===== config.mk =====
export PLATFORM = ihp-sg13g2
export DESIGN_NAME = uart_rx_16x
export DESIGN_NICKNAME = d
export VERILOG_FILES = /design/src/rtl/uart_rx_16x.sv
export SDC_FILE = /design/constraint.sdc
export NUM_CORES = 1
export LEC_CHECK = 0
export BUFFER_PORTS_ARGS = -buffer_cell sg13g2_buf_4
export CORE_UTILIZATION = 55
export CTS_CLUSTER_DIAMETER = 150
export DETAILED_ROUTE_END_ITERATION = 10
export GPL_TIMING_DRIVEN = 0
export PLACE_DENSITY = 0.81
export REMOVE_ABC_BUFFERS = 1
export SYNTH_ARGS = -nofsm -noshare
export SYNTH_HDL_FRONTEND = slang
export SYNTH_SLANG_ARGS = --single-unit

===== constraint.sdc =====
create_clock -name clk -period 3.3 [get_ports clk]
set_clock_uncertainty 0.2 [all_clocks]
set_input_delay 0.165 -clock clk [delete_from_list [all_inputs] [get_ports clk]]
set_output_delay 0.165 -clock clk [all_outputs]
set_load 0.005 [all_outputs]

===== src/rtl/uart_rx_16x.sv =====
// uart_rx_16x: 16x-oversampled UART receiver (start, DBIT data LSB first,
// optional even parity, SB_TICK/16 stop bits).
// Optional feature macro: UART_RX_PARITY_EN. When defined, a PARITY state is
// inserted between DATA and STOP and parity_err reports an even-parity
// mismatch. When undefined, parity_err is tied low. The port list is the same
// in both builds.
module uart_rx_16x #(
    parameter int DBIT    = 8,
    parameter int SB_TICK = 16
) (
    input  logic            clk,
    input  logic            reset,
    input  logic            s_tick,
    input  logic            rx,
    output logic [DBIT-1:0] dout,
    output logic            rx_done_tick,
    output logic            frame_err,
    output logic            parity_err,
    output logic            busy
);

    localparam logic [2:0] IDLE   = 3'd0;
    localparam logic [2:0] START  = 3'd1;
    localparam logic [2:0] DATA   = 3'd2;
`ifdef UART_RX_PARITY_EN
    localparam logic [2:0] PARITY = 3'd3;
`endif
    localparam logic [2:0] STOP   = 3'd4;

    // Tick counts: middle of the start bit, end of a 16-tick bit, end of stop.
    localparam logic [4:0] S_MID  = 5'd7;
    localparam logic [4:0] S_LAST = 5'd15;
    localparam logic [4:0] S_STOP = 5'(SB_TICK - 1);
    localparam logic [3:0] N_LAST = 4'(DBIT - 1);

    logic            rx_meta_q, rx_s_q;
    logic [2:0]      state_q, state_d;
    logic [4:0]      s_q, s_d;
    logic [3:0]      n_q, n_d;
    logic [DBIT-1:0] shift_q, shift_d;
    logic [DBIT-1:0] dout_q, dout_d;
    logic            done_q, done_d;
    logic            ferr_q, ferr_d;
`ifdef UART_RX_PARITY_EN
    logic            par_q, par_d;
    logic            perr_q, perr_d;
`endif

    // Two-flop synchronizer for the asynchronous line; idles high out of reset.
    always_ff @(posedge clk) begin
        if (reset) begin
            rx_meta_q <= 1'b1;
            rx_s_q    <= 1'b1;
        end else begin
            rx_meta_q <= rx;
            rx_s_q    <= rx_meta_q;
        end
    end

    // Frame FSM: next-state, counters, shift register and output capture.
    always_comb begin
        state_d = state_q;
        s_d     = s_q;
        n_d     = n_q;
        shift_d = shift_q;
        dout_d  = dout_q;
        done_d  = 1'b0;
        ferr_d  = ferr_q;
`ifdef UART_RX_PARITY_EN
        par_d   = par_q;
        perr_d  = perr_q;
`endif
        case (state_q)
            IDLE: begin
                // Falling edge is acted on immediately, tick or not.
                if (!rx_s_q) begin
                    state_d = START;
                    s_d     = 5'd0;
                end
            end
            START: begin
                if (s_tick) begin
                    if (s_q == S_MID) begin
                        if (!rx_s_q) begin
                            state_d = DATA;
                            s_d     = 5'd0;
                            n_d     = 4'd0;
                        end else begin
                            // Line went back high before mid start bit: glitch.
                            state_d = IDLE;
                        end
                    end else begin
                        s_d = s_q + 5'd1;
                    end
                end
            end
            DATA: begin
                if (s_tick) begin
                    if (s_q == S_LAST) begin
                        s_d     = 5'd0;
                        shift_d = {rx_s_q, shift_q[DBIT-1:1]};
                        if (n_q == N_LAST) begin
`ifdef UART_RX_PARITY_EN
                            state_d = PARITY;
`else
                            state_d = STOP;
`endif
                        end else begin
                            n_d = n_q + 4'd1;
                        end
                    end else begin
                        s_d = s_q + 5'd1;
                    end
                end
            end
`ifdef UART_RX_PARITY_EN
            PARITY: begin
                if (s_tick) begin
                    if (s_q == S_LAST) begin
                        par_d   = rx_s_q;
                        s_d     = 5'd0;
                        state_d = STOP;
                    end else begin
                        s_d = s_q + 5'd1;
                    end
                end
            end
`endif
            STOP: begin
                if (s_tick) begin
                    if (s_q == S_STOP) begin
                        // Deliver the word even on a bad stop bit; flag it instead.
                        state_d = IDLE;
                        dout_d  = shift_q;
                        ferr_d  = ~rx_s_q;
                        done_d  = 1'b1;
`ifdef UART_RX_PARITY_EN
                        perr_d  = (^shift_q) ^ par_q;
`endif
                    end else begin
                        s_d = s_q + 5'd1;
                    end
                end
            end
            default: state_d = IDLE;
        endcase
    end

    // State and datapath registers.
    always_ff @(posedge clk) begin
        if (reset) begin
            state_q <= IDLE;
            s_q     <= 5'd0;
            n_q     <= 4'd0;
            shift_q <= '0;
            dout_q  <= '0;
            done_q  <= 1'b0;
            ferr_q  <= 1'b0;
`ifdef UART_RX_PARITY_EN
            par_q   <= 1'b0;
            perr_q  <= 1'b0;
`endif
        end else begin
            state_q <= state_d;
            s_q     <= s_d;
            n_q     <= n_d;
            shift_q <= shift_d;
            dout_q  <= dout_d;
            done_q  <= done_d;
            ferr_q  <= ferr_d;
`ifdef UART_RX_PARITY_EN
            par_q   <= par_d;
            perr_q  <= perr_d;
`endif
        end
    end

    assign dout         = dout_q;
    assign rx_done_tick = done_q;
    assign frame_err    = ferr_q;
    assign busy         = (state_q != IDLE);
`ifdef UART_RX_PARITY_EN
    assign parity_err   = perr_q;
`else
    assign parity_err   = 1'b0;
`endif

endmodule


==> results.toml, run 1 <==
[worst_hold_path]
hold_start = "n_q[3]"
hold_path_class = "reg2reg"

[cells_and_area]
fillers = 279
postLayoutCoreUtil = 0.694
multi_input_area_um2 = 1450
syn_to_final_growth_pct = 18.2
n_antenna_cell = 0
stdcell_count = 272
fin_nets = 278
stdcell_area_um2 = 3780
regArea_um2 = 1570
final_layout_size_suffix_gt1_frac = 0.107

[placement]
place_area_um2 = 3620
dp_hpwl_um = 3960
numPortBuffers = 14
place_inst = 261
post-place-ws_ps = 1650
place.gp.congestion = 0.454

[timing]
drv_fanout = 0
max-slew-margin-rel = 0.868
setup_viol = 0
hold_viol = 0
drv_slew = 0
fin_tns_setup_ps = 0
worst_pin_slew_ps = 331
rsz0062_at_grt = "false"
fmax_ghz = 0.553
setup_slack_ps = 1490
fin_hold_ws_ps = 77.0
fin_crit_sh = 0.548
period_minus_slack_ps = 1810

[detailed_routing]
wl_metal4_um = 207
firstDrtPassIters = 4
wl_metal3_um = 2270
wire_per_inst_um = 19.1
drt-initial-drc-count = 133
vias = 1570
drt-total-wl_um = 5180
ant_nets = 0
route.detailed.drc = 0
avgViaCountPerCell = 5.77
metal2_length_um = 2700

[floorplanning]
core_um2 = 5450
die_w_um = 111
fp.dieH_um = 111
die-area_um2 = 12400
num_rows = 19
io_pins = 16
tap_cells = 0
start_util = 0.587

[global_routing]
grt_pass1_wl_um = 8830
grt_overflow = 0
grtUsageTotal = 0.0641
grt_max_degree = 9
antenna_found_initial = 0
grt_pass1_vias = 1546

[clock_network]
cts_num_sinks = 32
cts_root_buffer = "buf_4"
clk_latency_ps = 220
cts_buffers = 9
clk_pin_slew_worst_paths_ps = 40
htree_levels = 3
cts_resized = 0
clk_path_buf_depth = 2
cts_tree = "built"

[synth]
synth.avg_cell_area_um2 = 14.9
yosysSeqAreaShare = 0.490
synthTopCellsByArea = "dfrbpq_1, nand2_1, a21oi_1"
synth_warnings = 1
ys_types = 32
ys_seq_elements = 32
yosysTopAreaCell = "dfrbpq_1"
synthCells = 214
synthDominantCellAreaShare = 0.490
syn_area_um2 = 3200

[status]
status = "finished clean"

[setup_path]
critPathKind = "in2reg"
critPathLaunch = "reset"
crit_fanout = 8
worstPathArrival_ps = 1700
cp-end-kind = "flip-flop"
crit_required_ps = 3190
cp-start-kind = "input pin"
reg2reg_from = "state_q[2]"

[pwr]
power_leakage_nw = 118
ir_drop_mv = 1.21
p_total_mw = 0.745
powerDensity_nw_per_um2 = 197

[run]
drv_cap = 0
logic make-up (layout without fill, tap and decap cells):
group                     after synthesis  after routing  share of synthesized area
and+or+nand+nor                       111            111                      0.310
AOI/OAI and AO/OA                      46             46                      0.139
DFF                                    32             32                      0.490
buffers and inverters                  22             49                     0.0522
other                                   2             33                    0.00454
xor gates and xnor gates                1              1                    0.00454
critical path: stages:
cell and delay, ps:
dlygate4sd3_1 360, buf_4 70, buf_1 100, buf_1 150
buf_1 170, nor3_1 250, and4_1 250, nand4_1 130
o21ai_1 50
where the power goes:
part | total, mW | switching (mW) | internal (mW)
Clock | 0.188 | 0.0881 | 0.0995
Combinational | 0.0297 | 0.0185 | 0.0111
Sequential | 0.527 | 0.00193 | 0.525
Total | 0.745 | 0.109 | 0.636
synthesized netlist by cell type, drive strengths merged:
| cell type | instances |
|---|---|
| dfrbpq | 32 |
| nor2 | 12 |
| nor2b | 4 |
| nand4 | 4 |
| nand3b | 3 |
| and2 | 2 |
| a221oi | 2 |
| or4 | 1 |
| inv | 9 |
| nand2 | 43 |
| and4 | 2 |
| a21o | 2 |
| or3 | 3 |
| nand2b | 7 |
| xor2 | 1 |
| and3 | 1 |
| tielo | 1 |
| or2 | 8 |
| a21oi | 25 |
| nor3 | 8 |
| nand3 | 10 |
| tiehi | 1 |
| a22oi | 5 |
| o21ai | 12 |
| buf | 13 |
| nor4 | 3 |
state kept, by name, summed over array words and instances, names as in the netlist:
name,count
rx_s_q,1
rx_done_tick,1
rx_meta_q,1
dout,8
state_q,3
shift_q,8
s_q,5
n_q,4
frame_err,1
timing repair:
action                    4_1_cts  5_1_grt
hold endpoints to repair        2        0
setup buffers                   0        0
hold buffers                    2        0
worst paths after layout:
| check | to | slack [ps] | depth (start not counted) |
|---|---|---|---|
| max reg2reg | s_q[0] | 1720 | 6 |
| min | n_q[3] | 80 | 2 |
| min reg2reg | n_q[3] | 80 | 2 |
| max | n_q[2] | 1490 | 9 |
cells in the final DEF (no fill, tap or decap), drive strengths merged:
master	Yosys	final
or4	1	1
buf	13	38
a221oi	2	2
a21oi	25	25
nand2	43	43
nor2	12	12
nor2b	4	4
inv	9	9
and4	2	2
nand3	10	10
dlygate4sd3	0	2
or2	8	8
nor3	8	8
dfrbpq	32	32
nand3b	3	3
tiehi	1	32
a22oi	5	5
nand4	4	4
and3	1	1
nand2b	7	7
xor2	1	1
tielo	1	1
nor4	3	3
or3	3	3
a21o	2	2
o21ai	12	12
and2	2	2
area by class of cell:
class / count / area share
clock buffers: 9 / 0.0345
repair buffers: 31 / 0.0912
inverters: 9 / 0.0130
multi-input cells: 158 / 0.383
tie cells: 33 / 0.0633
flip-flops and latches: 32 / 0.415
metal layers:
layer / part of all wire / global-route usage
Metal5: 0 / 0
Metal4: 0.040 / 0
Metal3: 0.44 / 0.0996
Metal2: 0.52 / 0.165
No activity file was read; power rests on OpenSTA's default activity.
==> run 2, diff against run 1 <==
ABC_AREA = 1   (was not set)
PLACE_DENSITY = 0.82   (was 0.81)
clock period = 1.85 ns   (was 3.3 ns; I/O delays follow)
==> results.toml, run 2 <==
[global_routing]
grt_overflow = 0
grt_pass1_wl_um = 7960
grtUsageTotal = 0.0591
grt_pass1_vias = 1485
grt_max_degree = 9
antenna_found_initial = 0

[floorplanning]
io_pins = 16
fp.dieH_um = 110
start_util = 0.578
num_rows = 19
die-area_um2 = 12100
die_w_um = 110
tap_cells = 0
core_um2 = 5340

[setup_path]
worstPathArrival_ps = 1520
crit_fanout = 8
cp-end-kind = "flip-flop"
critPathKind = "reg2reg"
critical-path-max-stage-delay_ps = 310
critPathLaunch = "state_q[0]"
worst-path-buf-inv = 3
crit_required_ps = 1740
cp-start-kind = "flip-flop"
r2r_end = "state_q[1]"
reg2reg_depth = 9
reg2reg_from = "state_q[0]"
cpLargestDelayFamily = "simple AND/OR/NAND/NOR gates"
rrSetupSlack_ps = 220
crit_path_cell_trace = "inv_1, nand3_1, buf_1, nand3_1, a22oi_1, nand2_2, inv_1, nor2_1, nor2_1"
cpMaxStageDelayCell = "nand3_1"

[clock_network]
cts_num_sinks = 32
clk_pin_slew_worst_paths_ps = 40
clk_path_buf_depth = 2
htree_levels = 3
cts_buffers = 9
cts_resized = 0
holdBufCountCts = 3
cts_root_buffer = "buf_4"
clk_latency_ps = 210
postCtsSetupBuffers = 0
cts_tree = "built"

[detailed_routing]
avgViaCountPerCell = 5.10
drt-initial-drc-count = 93
drt-total-wl_um = 4570
firstDrtPassIters = 4
vias = 1383
ant_nets = 0
route.detailed.drc = 0
wire_per_inst_um = 16.8

[placement]
place.gp.congestion = 0.468
dp_hpwl_um = 3580
place_area_um2 = 3460
numPortBuffers = 14

[synth]
yosysTopAreaCell = "dfrbpq_1"
yosys.area_share.xor_xnor = 0.0141
ys_types = 23
synth_warnings = 1
yosysSeqAreaShare = 0.508
syn_area_um2 = 3090
synthTopCellsByArea = "dfrbpq_1, a21oi_1, nand2_1"
synth_comb_area_leader = "simple AND/OR/NAND/NOR gates"
synthDominantCellAreaShare = 0.508
synth.avg_cell_area_um2 = 14.3
yosys.area_share.simple = 0.242
synth_mux_area_frac = 0
ys.flop_type = "dfrbpq_1"
synth_compound_area_frac = 0.136
ys_seq_elements = 32
yosysMostFrequentCell = "dfrbpq_1"
synthCells = 216
ys_top_cells_by_count = "dfrbpq_1, inv_1, nand2_1, nor2_1, a21oi_1"

[cells_and_area]
syn_to_final_growth_pct = 18.0
fin_nets = 277
stdcell_area_um2 = 3640
n_antenna_cell = 0
final_layout_size_suffix_gt1_frac = 0.122
mostFrequentLayoutCells = "dfrbpq_1, tiehi, inv_1"

[timing]
fin_tns_setup_ps = 0
worst_pin_slew_ps = 340
setup_viol = 0
rsz0062_at_grt = "false"
hold_viol = 0
drv_slew = 0
fmax_ghz = 0.613
fin_crit_sh = 0.882
drv_fanout = 0
period_minus_slack_ps = 1630
max-slew-margin-rel = 0.865

[worst_hold_path]
hold_path_end = "rx_s_q"
hold_start = "rx_meta_q"
whs_path_depth = 1
hold_path_class = "reg2reg"

[pwr]
powerDensity_nw_per_um2 = 507
ir_drop_mv = 20.3
power_leakage_nw = 121

[status]
status = "finished clean"

[run]
drv_cap = 0
==> run 2: cell types whose count changed in the layout (fill, tap and decap cells not counted), sizes merged, moves of 3 or more <==
cell / change
nor3: -4
inv: +24
or2: -8
nand3b: -3
a22oi: -4
nor4: -3
or3: -3
nand4: -4
o21ai: +8
nand2: -12
nand3: +5
buf: -7
nor2: +15
==> run 2: worst max path at each step <==
stage | cells past startpoint | end | slack [ps]
6_report | 9 | state_q[1] | 220
5_1_grt | 9 | state_q[2] | 30
4_1_cts | 9 | shift_q[5] | 220
3_5_place_dp | 9 | shift_q[5] | 240
3_3_place_gp | 6 | shift_q[4] | 110
2_1_floorplan | 6 | shift_q[0] | 400
==> run 2: kinds of logic after synthesis <==
| group | Yosys count |
|---|---|
| AND/OR/NAND/NOR | 90 |
| AO/OA/AOI/OAI | 46 |
| buffers and inverters | 43 |
| flip-flops | 32 |
| XOR/XNOR | 3 |
| other | 2 |
==> run 2: per-stage QoR <==
stage / std cells / utilization / power [mW] / hold slack (ps) / worst slack (ps)
floorplan: 237 / - / 1.39 / -54.8 / 402
global placement: 251 / 0.637 / 1.50 / 53.4 / 106
detailed placement: 259 / 0.648 / 1.52 / 61.7 / 236
CTS: 271 / 0.681 / 1.85 / 81.6 / 222
global route: 271 / 0.681 / 1.96 / 102 / 25.2
finish: 271 / 0.681 / 1.85 / 78.7 / 219
==> run 2: layer usage <==
| layer | up-vias | share of wire | track usage | routed length [um] |
|---|---|---|---|---|
| Metal4 | 0 | 0.023 | 0 | 105 |
| Metal5 | - | 0 | 0 | 0 |
| Metal3 | 24 | 0.44 | 0.0923 | 2030 |
| Metal1 | 785 | - | - | - |
| Metal2 | 574 | 0.53 | 0.152 | 2430 |
==> run 2: report_power, final <==
part	internal [mW]	switching, mW	total, mW
sequential	0.994	0.0255	1.02
clock	0.177	0.153	0.331
combinational	0.173	0.325	0.498
total	1.34	0.504	1.85
==> run 2: layout make-up <==
| type | instances | area (um^2) |
|---|---|---|
| clock buffers | 9 | 131 |
| fillers | 277 | 1700 |
| inverters | 33 | 183 |
| multi-input cells | 139 | 1210 |
| flip-flops and latches | 32 | 1570 |
| tie cells | 33 | 240 |
| repair buffers | 25 | 310 |
